==> config.mk <==
export PLATFORM = ihp-sg13g2
export DESIGN_NAME = ram_fifo_ctrl
export DESIGN_NICKNAME = d
export VERILOG_FILES = /design/src/rtl/ram_fifo_pkg.sv /design/src/rtl/ram_fifo_ptr.sv /design/src/rtl/ram_fifo_ctrl.sv
export SDC_FILE = /design/constraint.sdc
export NUM_CORES = 1
export LEC_CHECK = 0
export BUFFER_PORTS_ARGS = -buffer_cell sg13g2_buf_2
export CORE_MARGIN = 24
export CORE_UTILIZATION = 42
export DETAILED_ROUTE_END_ITERATION = 8
export PLACE_DENSITY_LB_ADDON = 0.05
export RECOVER_POWER = 25
export SLEW_MARGIN = 20
export SYNTH_ARGS = -nofsm -noshare
export SYNTH_HDL_FRONTEND = slang
export SYNTH_SLANG_ARGS = --single-unit
==> constraint.sdc <==
create_clock -name clock -period 0.9 [get_ports clock]
set_clock_uncertainty 0.15 [all_clocks]
set_input_delay 0 -clock clock [delete_from_list [all_inputs] [get_ports clock]]
set_output_delay 0 -clock clock [all_outputs]
set_load 0.01 [all_outputs]
==> src/rtl/ram_fifo_pkg.sv <==
// ram_fifo_pkg: shared FSM encoding and default geometry for the RAM-backed FIFO controller.
package ram_fifo_pkg;
    localparam int default_data_width = 8;
    localparam int default_addr_width = 3;
    localparam int default_depth      = 2 ** default_addr_width;
    typedef enum logic {st_idle, st_read_wait} state_t;
endpackage

==> src/rtl/ram_fifo_ptr.sv <==
// ram_fifo_ptr: wrapping address counter with increment enable and async active-low clear.
module ram_fifo_ptr #(
    parameter int width = 3
) (
    input  logic             clock,
    input  logic             reset,
    input  logic             inc,
    output logic [width-1:0] ptr
);
    always_ff @(posedge clock or negedge reset)
        if (!reset) ptr <= '0;
        else if (inc) ptr <= ptr + width'(1);
endmodule

==> src/rtl/ram_fifo_ctrl.sv <==
// ram_fifo_ctrl: turns a single-port synchronous RAM into a valid/ready FIFO with a one-entry output register.
module ram_fifo_ctrl
    import ram_fifo_pkg::*;
#(
    parameter int data_width = default_data_width,
    parameter int addr_width = default_addr_width
) (
    input  logic                  clock,
    input  logic                  reset,
    input  logic                  in_valid,
    input  logic [data_width-1:0] in_data,
    output logic                  in_ready,
    output logic                  out_valid,
    output logic [data_width-1:0] out_data,
    input  logic                  out_ready,
    output logic                  ram_en,
    output logic                  ram_we,
    output logic [addr_width-1:0] ram_addr,
    output logic [data_width-1:0] ram_di,
    input  logic [data_width-1:0] ram_do,
    output logic [addr_width:0]   count,
    output logic                  full,
    output logic                  empty
);
    localparam logic [addr_width:0] full_level = {1'b1, {addr_width{1'b0}}};
    state_t state, state_nxt;
    logic [addr_width-1:0] wr_ptr, rd_ptr;
    logic rd_issue, wr_fire;
    assign full     = count == full_level;
    assign rd_issue = state == st_idle && !out_valid && count != '0;
    assign wr_fire  = in_valid && in_ready;
    assign empty    = count == '0 && state != st_read_wait && !out_valid;
    assign ram_di   = in_data;
    ram_fifo_ptr #(.width(addr_width)) u_wr_ptr (
        .clock(clock), .reset(reset), .inc(wr_fire), .ptr(wr_ptr)
    );
    ram_fifo_ptr #(.width(addr_width)) u_rd_ptr (
        .clock(clock), .reset(reset), .inc(rd_issue), .ptr(rd_ptr)
    );
    always_ff @(posedge clock or negedge reset)
        if (!reset) state <= st_idle;
        else state <= state_nxt;
    always_comb
        state_nxt = state == st_read_wait ? st_idle : rd_issue ? st_read_wait : st_idle;
    // Reads take priority; reset gates in_ready so nothing is accepted while held.
    always_comb begin
        in_ready = !full && !rd_issue && reset;
        ram_en   = rd_issue || wr_fire;
        ram_we   = !rd_issue && wr_fire;
        ram_addr = rd_issue ? rd_ptr : wr_ptr;
    end
    always_ff @(posedge clock or negedge reset)
        if (!reset) count <= '0;
        else if (rd_issue) count <= count - (addr_width + 1)'(1);
        else if (wr_fire) count <= count + (addr_width + 1)'(1);
    // The read issued last edge returns now; reload can't collide with a consume.
    always_ff @(posedge clock or negedge reset)
        if (!reset) begin
            out_valid <= 1'b0;
            out_data  <= '0;
        end else if (state == st_read_wait) begin
            out_valid <= 1'b1;
            out_data  <= ram_do;
        end else if (out_valid && out_ready) begin
            out_valid <= 1'b0;
        end
endmodule

==> results of run 1 <==
## synthesized netlist by cell type (all sizes together)
library cell  number  area (um^2)
xor2               2         29.0
xnor2              6         87.1
nand2              4         29.0
or2                2         20.0
o21ai              4         36.3
a21o               2         25.4
nor2b              2         18.1
nand2b             1         9.07
nand3              2         18.1
nor4               1         10.9
buf                9         81.6
nand4              2         21.8
mux2              11          203
and2               2         18.1
nor3               5         52.6
dfrbpq            20          980
nor2               4         29.0
a21oi              2         23.6
inv                4         21.8
## worst max path at each step
stage               cells past startpoint              end  slack (ns)     start
floorplan                               4         count[0]       -0.11  count[2]
global placement                        4  u_rd_ptr.ptr[2]        -0.1     state
detailed placement                      4         count[0]       -0.10  count[1]
CTS                                     5           ram_en       -0.27  count[1]
global route                            6      ram_addr[0]       -0.36  count[2]
finish                                  6      ram_addr[0]       -0.26  count[2]
## what timing repair did
action / in CTS / in global routing
pin swaps: 8 / 6
endpoints found under the setup margin: 26 / 28
cloned: 0 / 0
resized for setup: 7 / 14
hold endpoints to repair: 19 / 2
setup buffers: 9 / 8
## registers in the layout (all words and copies together), names as in the netlist
| register | flops |
|---|---|
| out_valid | 1 |
| u_wr_ptr.ptr | 3 |
| u_rd_ptr.ptr | 3 |
| state | 1 |
| count | 4 |
| out_data | 8 |
## power by group through the flow
stage / clock [mW] / sequential [mW] / combinational, mW
final: 0.330 / 2.03 / 1.99
after global placement: 0 / 2.04 / 1.52
after detailed placement: 0 / 2.05 / 1.53
after floorplan: 0 / 2.12 / 0.784
after global routing: 0.378 / 2.05 / 2.19
after CTS: 0.334 / 2.02 / 1.74
## cell type report
class | instances | share of cell area, %
clock buffers | 7 | 2.20
inverters | 4 | 0.802
multi-input cells | 52 | 24.9
flip-flops and latches | 20 | 36.4
repair buffers | 90 | 35.7
## worst max-delay path, cell delays in order, from the launching register on
cell	delay, ns
dfrbpq_2	0.20
nor3_2	0.16
a21oi_2	0.10
buf_4	0.10
buf_1	0.07
o21ai_1	0.08
buf_2	0.10
## per-layer routing
metal	routed length, um	vias to the layer above	share of wire [%]
Metal5	0	-	0
Metal4	11	0	0.26
Metal3	1960	2	46
Metal2	2280	390	54
Metal1	-	469	-
## cells by family after synthesis
family          Yosys count
xor+xnor                  8
mux                      11
simple gates             25
compound gates            8
buf+inv                  13
flops                    20
## per-stage QoR
step / TNS [ns] / cells / hold WS (ns) / cell area, um^2 / total power, mW
after floorplan: -0.434 / 85 / -0.0844 / 1730 / 2.90
after detailed placement: -1.66 / 131 / -0.150 / 2110 / 3.58
final: -3.43 / 173 / -0.000414 / 2720 / 4.35
after global routing: -4.90 / 173 / 0.00749 / 2720 / 4.63
after global placement: -1.46 / 131 / -0.150 / 2110 / 3.56
after CTS: -3.05 / 166 / 0.0151 / 2570 / 4.09
==> flow_metrics.tcl, run 1 <==
set metrics [dict create \
    status "finished, violations left" \
    violations "negative hold slack, negative setup slack" \
    period_needed_ns 1.16 \
    coreArea_mm2 0.00386 \
    grt.overflow.total 0 \
    slew_headroom_pct 91.6 \
    rr_worst_depth 7 \
    cts_made_buffers 5 \
    cts_root_buf "buf_2" \
    pin_count 49 \
    cap_viol_max_count 0 \
    ys_seq_elements 20 \
    layout_setup_ws_ns -0.258 \
    syn_nets 105 \
    pre_cts_ws_ns -0.105 \
    grt_pass1_vias 905 \
    post_route_cells_drive_above_1_share_pct 38.2 \
    cts_tree "done" \
    layout_common_cells "40 x buf_2, 32 x buf_1, 19 x dlygate4sd3_1" \
    area_delta_synth_final_pct 58.4 \
    nWellTaps 0 \
    critPathKind "flop to output pin" \
    ant_nets 0 \
    ir_worst_vdd_v 0.0153 \
    swShare_pct 27.5 \
    hold_class "primary input to flop" \
    firstDrtPassIters 4 \
    chipHeight_um 112 \
    hold_end "u_wr_ptr.ptr[2]" \
    synth_comb_area_leader "simple AND/OR/NAND/NOR gates" \
    clk_latency_ns 0.20 \
    regArea_um2 989 \
    worst_pin_slew_ns 0.211 \
    clock_sinks 20 \
    grt_setup_unrepaired "yes" \
    rows 16 \
    path_clk_slew_ns 0.07 \
    ys_types 24 \
    syn_area_mm2 0.00171 \
    finalWeightedCongestion 0.497 \
    nNetsFinal 193 \
    vias 861 \
    fillers 182 \
    wl_per_cell_um 24.6 \
    synth_xor_area_share_pct 6.77 \
    slew_viol_final 0 \
    wl_mm 4.26 \
    antenna_found_initial 0 \
    finalHoldViolations 1 \
    synth.yosys.seq_area_share_pct 57.1 \
    drv_fanout 0 \
    grtUsagemetal3_pct 7.80 \
    via_per_inst 4.98 \
    worstHoldStart "reset" \
    multi_input_area_um2 677 \
    holdWs_ns -0.000414 \
    p_comb_share_pct 45.8 \
    grtUsagemetal2_pct 11.2 \
    finalSetupViolations 19 \
    critPathLaunchType "flop" \
    place.port_buffers 32 \
    synthSimpleGateAreaFrac_pct 13.2 \
    grt_usage_pct 4.66 \
    cp_max_fo 6 \
    r2r_setup_slack_ns -0.25 \
    post-route-util_pct 70.3 \
    synth_warnings 1 \
    leakagePower_nw 96.4 \
    arrival_ns 1.01 \
    ctsHoldBuffers 19 \
    use_metal4_pct 0 \
    syn_area_per_cell_um2 20.2 \
    r2r_end "count[3]" \
    drt_iter0_drc 68 \
    dieArea_mm2 0.0125 \
    h-tree-depth 2 \
    final_common_cell "buf_2" \
    power_switching_mw 1.20 \
    dp_hpwl_mm 2.87 \
    syn_inst 85 \
    reg2reg_from "count[0]" \
    die_x_um 112 \
    start_util_pct 44.4 \
    grt_max_degree 9 \
    clk_path_buf_depth 2 \
    hold_depth 5 \
    drcViolationCount 0 \
    power_report.internal_total_mw 3.15 \
    grt_most_used_layer "Metal2" \
    antenna_cells 0 \
    fmax_mhz 863 \
    grt_pass1_wl_mm 6.17 \
    clkPwrFrac_pct 7.6 \
    seqPwrFrac_pct 46.6 \
    synthMuxAreaShare_pct 11.9 \
    p_per_area_mw_per_mm2 1600 \
    end_kind "output pin" \
    period_share_pct 129 \
    cp.required_ns 0.75 \
    synth_compound_area_share_pct 4.97 \
]
No activity file was read; power rests on OpenSTA's default activity.
==> run 2, diff against run 1 <==
--- a/config.mk
+++ b/config.mk
@@ -8,9 +8,11 @@
 export BUFFER_PORTS_ARGS = -buffer_cell sg13g2_buf_2
 export CORE_MARGIN = 24
 export CORE_UTILIZATION = 42
+export CTS_CLUSTER_DIAMETER = 100
 export DETAILED_ROUTE_END_ITERATION = 8
 export PLACE_DENSITY_LB_ADDON = 0.05
 export RECOVER_POWER = 25
+export SETUP_SLACK_MARGIN = 0.05
 export SLEW_MARGIN = 20
 export SYNTH_ARGS = -nofsm -noshare
 export SYNTH_HDL_FRONTEND = slang
==> flow_metrics.tcl, run 2 (synthesis gave the netlist of run 1 again) <==
set metrics [dict create \
    post_route_cells_drive_above_1_share_pct 44.6 \
    metal2Wirelength_mm 2.27 \
    pin_count 49 \
    fmax_mhz 859 \
    hold_depth 6 \
    place.port_buffers 32 \
    grt.overflow.total 0 \
    period_share_pct 129 \
    period_needed_ns 1.16 \
    ant_nets 0 \
    worst_pin_slew_ns 0.156 \
    layout_common_cells "41 x buf_2, 25 x buf_1, 19 x dlygate4sd3_1" \
    clk_latency_ns 0.19 \
    final.setup.tns_ns -3.63 \
    rows 16 \
    die_x_um 112 \
    finalHoldViolations 0 \
    wl_per_cell_um 24.3 \
    coreArea_mm2 0.00386 \
    fin_area_mm2 0.00296 \
    status "finished, violations left" \
    grt_pass1_vias 951 \
    metal4_length_um 7 \
    clock_sinks 20 \
    hold_class "primary input to flop" \
    grt_usage_pct 4.73 \
    cts_root_buf "buf_2" \
    firstDrtPassIters 4 \
    nWellTaps 0 \
    end_kind "flop" \
    path_clk_slew_ns 0.06 \
    reg_top3 "out_data (8), count (4)" \
    wl_metal3_mm 2.03 \
    slew_viol_final 0 \
    vias 882 \
    nNetsFinal 196 \
    grt_pass1_wl_mm 6.28 \
    arrival_ns 1.10 \
    placed_area_mm2 0.00210 \
    largest_reg_flops 8 \
    dieArea_mm2 0.0125 \
    violations "negative setup slack" \
    cts_tree "done" \
    final_common_cell "buf_2" \
    start_util_pct 44.4 \
    critPathKind "flop to flop" \
    antenna_cells 0 \
    cp.required_ns 0.84 \
    drcViolationCount 0 \
    regMostFlops "out_data" \
    chipHeight_um 112 \
    cts_made_buffers 5 \
    grt_max_degree 9 \
    finalWeightedCongestion 0.511 \
    antenna_found_initial 0 \
    area_delta_synth_final_pct 72.4 \
    fillers 160 \
    p_per_area_mw_per_mm2 1610 \
    critPathLaunchType "flop" \
    drt_iter0_drc 54 \
    rr_worst_depth 8 \
    slew_headroom_pct 93.8 \
    totalPowerFinal_mw 4.76 \
    h-tree-depth 2 \
    finalSetupViolations 19 \
    grt_setup_unrepaired "yes" \
    ir_worst_vdd_v 0.0202 \
    clk_path_buf_depth 2 \
    cp_max_fo 3 \
    wl_mm 4.31 \
    layout_setup_ws_ns -0.265 \
    drv_fanout 0 \
    via_per_inst 4.98 \
    cap_viol_max_count 0 \
    leakagePower_nw 88.8 \
    dp_hpwl_mm 2.69 \
    pre_cts_ws_ns -0.117 \
]
## run 2: cell count changes in the layout (fill, tap and decap cells not counted), sizes merged
| cell | previous run | this run |
|---|---|---|
| buf | 78 | 82 |
## run 2: final timing paths
path	start	endpoint	slack, ns
min in group asynchronous	reset	count[0]	0.37
worst max-delay path	count[1]	count[3]	-0.26
worst min register to register	u_wr_ptr.ptr[2]	u_wr_ptr.ptr[2]	0.14
worst min-delay path	in_valid	count[0]	0.07
worst max register to register	count[1]	count[3]	-0.26
max in group asynchronous	reset	out_data[0]	0.02
## run 2: final cells by class
class	count	area, um^2	area share, %
repair buffers	93	1180	39.8
multi-input cells	52	688	23.3
clock buffers	8	67.1	2.27
inverters	4	34.5	1.17
flip-flops and latches	20	989	33.5
## run 2: through the flow
stage | util (%) | hold slack, ns | instances
global route | 76.6 | 0.0812 | 177
floorplan | - | -0.0844 | 85
detailed placement | 54.3 | -0.150 | 129
global placement | 54.3 | -0.150 | 129
finish | 76.6 | 0.0744 | 177
CTS | 70.1 | 0.0473 | 173
## run 2: what timing repair did
item                                    CTS  global route
hold buffers                             19             0
gates resized for setup                  19            32
setup buffers                            17             5
pin swaps                                16            12
endpoints found under the setup margin   24            43
hold endpoints to repair                 21             0
## run 2: critical path, stage by stage (launching register included)
cell and delay [ns]:
dfrbpq_2 0.21, buf_1 0.09, buf_8 0.08, buf_8 0.06, buf_8 0.06, nand2_2 0.04
nor3_2 0.13, xnor2_1 0.12, a21o_1 0.11
## run 2: routing by layer
layer	GRT usage, %	part of all wire, %	up-vias
Metal1	-	-	482
Metal3	7.83	47	6
Metal4	0	0.16	0
Metal5	0	0	-
Metal2	11.5	53	394
## run 2: report_power, final
| group | total [mW] | internal, mW | switching, mW |
|---|---|---|---|
| logic | 2.38 | 1.49 | 0.892 |
| clock network | 0.345 | 0.148 | 0.197 |
| registers | 2.04 | 1.85 | 0.190 |
==> run 3, diff against run 2 <==
--- a/config.mk
+++ b/config.mk
@@ -16,4 +16,5 @@
 export SLEW_MARGIN = 20
 export SYNTH_ARGS = -nofsm -noshare
 export SYNTH_HDL_FRONTEND = slang
+export SYNTH_HIERARCHICAL = 1
 export SYNTH_SLANG_ARGS = --single-unit
==> flow_metrics.tcl, run 3 <==
set metrics [dict create \
    h-tree-depth 2 \
    arrival_ns 1.08 \
    seqPwrFrac_pct 45.5 \
    syn_area_mm2 0.00175 \
    slowest_delay_ns 0.22 \
    drcViolationCount 0 \
    slew_viol_final 0 \
    p_comb_share_pct 46.8 \
    syn_inst 88 \
    reg2reg_from "count[3]" \
    r2r_setup_slack_ns -0.29 \
    finalHoldViolations 0 \
    place.port_buffers 32 \
    finalSetupViolations 19 \
    power_switching_mw 1.23 \
    wl_per_cell_um 26.6 \
    yosysMostFrequentCell "dfrbpq_1" \
    coreArea_mm2 0.00389 \
    clock_sinks 20 \
    drt_iter0_drc 59 \
    critPathSlowestCell "or4_1" \
    die_x_um 113 \
    period_needed_ns 1.23 \
    chipHeight_um 113 \
    layout_common_cells "43 x buf_2, 22 x buf_1, 19 x dlygate4sd3_1" \
    start_util_pct 44.9 \
    violations "negative setup slack" \
    firstDrtPassIters 4 \
    finalWeightedCongestion 0.498 \
    ant_nets 0 \
    yosys.area.top_type_share_pct 56.1 \
    ys_seq_elements 20 \
    worst_path_most_repeated_cell "buf_2" \
    drv_fanout 0 \
    reg_top3 "out_data (8), count (4)" \
    post_route_cells_drive_above_1_share_pct 41.1 \
    power_report.internal_total_mw 3.23 \
    critPathKind "flop to output pin" \
    via_per_inst 5.19 \
    path_cells "or4_1, nand2_2, inv_4, nor3_2, buf_2, buf_1, buf_2" \
    area_delta_synth_final_pct 62.2 \
    grt_setup_unrepaired "yes" \
    cp.required_ns 0.75 \
    p_per_area_mw_per_mm2 1570 \
    critPathLaunchType "flop" \
    grt_pass1_wl_mm 7.20 \
    holdWs_ns 0.0225 \
    dp_hpwl_mm 2.97 \
    ys_top_cells_by_area "dfrbpq_1 56%, mux2_1 11%, xnor2_1 4.2%, buf_1 3.3%, nand2_1 2.5%" \
    rows 16 \
    final_common_cell "buf_2" \
    layout_setup_ws_ns -0.331 \
    dieArea_mm2 0.0127 \
    pre_cts_ws_ns -0.165 \
    synth.yosys.seq_area_share_pct 56.1 \
    leakagePower_nw 93.6 \
    clkPwrFrac_pct 7.7 \
    worstHoldStart "reset" \
    cts_made_buffers 5 \
    syn_area_per_cell_um2 19.9 \
    nWellTaps 0 \
    swShare_pct 27.6 \
    cp_top_family "simple AND/OR/NAND/NOR gates" \
    grt_max_degree 9 \
    ys.flop_type "dfrbpq_1" \
    synth_commonest_cells "20 x dfrbpq_1, 11 x mux2_1, 8 x buf_1, 6 x nand2_1, 5 x xnor2_1" \
    hold_end "count[0]" \
    ir_worst_vdd_v 0.00876 \
    hold_depth 4 \
    synth_warnings 5 \
    clk_path_buf_depth 2 \
    final.setup.tns_ns -3.65 \
    grt.overflow.total 0 \
    nNetsFinal 194 \
    slew_headroom_pct 91.1 \
    ys_types 26 \
    cap_viol_max_count 0 \
    cts_tree "done" \
    rr_worst_depth 7 \
    wl_mm 4.66 \
    critPathBufInv 4 \
    grt_pass1_vias 1017 \
    period_share_pct 137 \
    yosys.area.top_type "dfrbpq_1" \
    hold_class "primary input to flop" \
    syn_nets 108 \
    worst_pin_slew_ns 0.222 \
    pin_count 49 \
    cts_root_buf "buf_2" \
    antenna_cells 0 \
    regMostFlops "out_data" \
    end_kind "output pin" \
    status "finished, violations left" \
    path_clk_slew_ns 0.06 \
    grt_usage_pct 5.35 \
    crit_path_start "count[3]" \
    fmax_mhz 813 \
    largest_reg_flops 8 \
    r2r_end "u_wr_ptr/ptr[2]" \
    clk_latency_ns 0.19 \
    cp_max_fo 2 \
    antenna_found_initial 0 \
    vias 908 \
]
[run 3: cell types whose count changed after synthesis, moves of 2 or more]
cell	previous run	this run
nand2_1	4	6
nor4_2	0	2
a22oi_1	0	2
nand3_1	2	4
mux2_1	9	11
inv_4	0	2
mux2_2	2	0
[run 3: worst max path at each step]
| stage | to | slack (ns) | cells past startpoint |
|---|---|---|---|
| CTS | ram_addr[0] | -0.32 | 7 |
| global placement | u_wr_ptr/ptr[0] | -0.16 | 6 |
| floorplan | u_wr_ptr/ptr[2] | -0.28 | 6 |
| detailed placement | u_wr_ptr/ptr[2] | -0.16 | 6 |
| finish | ram_we | -0.33 | 7 |
| global route | ram_we | -0.42 | 7 |
[run 3: power by group through the flow]
stage	Sequential [mW]	Combinational (mW)	Clock [mW]
after floorplan	2.13	0.766	0
after global placement	2.01	1.59	0
after detailed placement	2.02	1.62	0
after CTS	2.02	1.89	0.353
after global routing	2.07	2.28	0.393
final	2.03	2.09	0.345
[run 3: logic make-up (layout without fill, tap and decap cells)]
group	count (synthesis)	in the layout	synth area share [%]
AOI/OAI and AO/OA	8	8	4.88
xor gates and xnor gates	7	7	5.82
buffers and inverters	15	102	6.65
DFF	20	20	56.1
muxes	11	11	11.4
and+or+nand+nor	27	27	15.2
[run 3: layer usage]
layer	wire length, um	vias to the layer above	GRT usage (%)
Metal1	-	485	-
Metal3	2090	10	8.52
Metal5	0	-	0
Metal2	2510	413	13.5
Metal4	57	0	0
[run 3: timing repair]
| item | 4_1_cts | 5_1_grt |
|---|---|---|
| gates resized for setup | 18 | 14 |
| endpoints found under the hold margin | 20 | 0 |
| endpoints found under the setup margin | 29 | 29 |
| setup buffers | 6 | 4 |
| pin swaps | 8 | 5 |
| hold buffers | 19 | 0 |
[run 3: layout make-up]
class / count / area, um^2
Inverter: 6 / 43.5
Timing Repair Buffer: 88 / 1050
Sequential cell: 20 / 991
Multi-Input combinational cell: 53 / 684
Fill cell: 172 / 1060
Clock buffer: 8 / 67.1
[run 3: through the flow]
| step | power (mW) | util [%] | cell area [um^2] | cells |
|---|---|---|---|---|
| after floorplan | 2.89 | - | 1780 | 88 |
| after global placement | 3.60 | 57.0 | 2220 | 141 |
| after detailed placement | 3.65 | 57.0 | 2220 | 141 |
| after CTS | 4.26 | 70.2 | 2730 | 172 |
| after global routing | 4.74 | 72.9 | 2830 | 175 |
| final | 4.46 | 72.9 | 2830 | 175 |
[run 3: worst min-delay path, stage by stage]
cell and delay [ns]:
buf_2 0.07, nand2_1 0.09, o21ai_1 0.11, xnor2_1 0.07
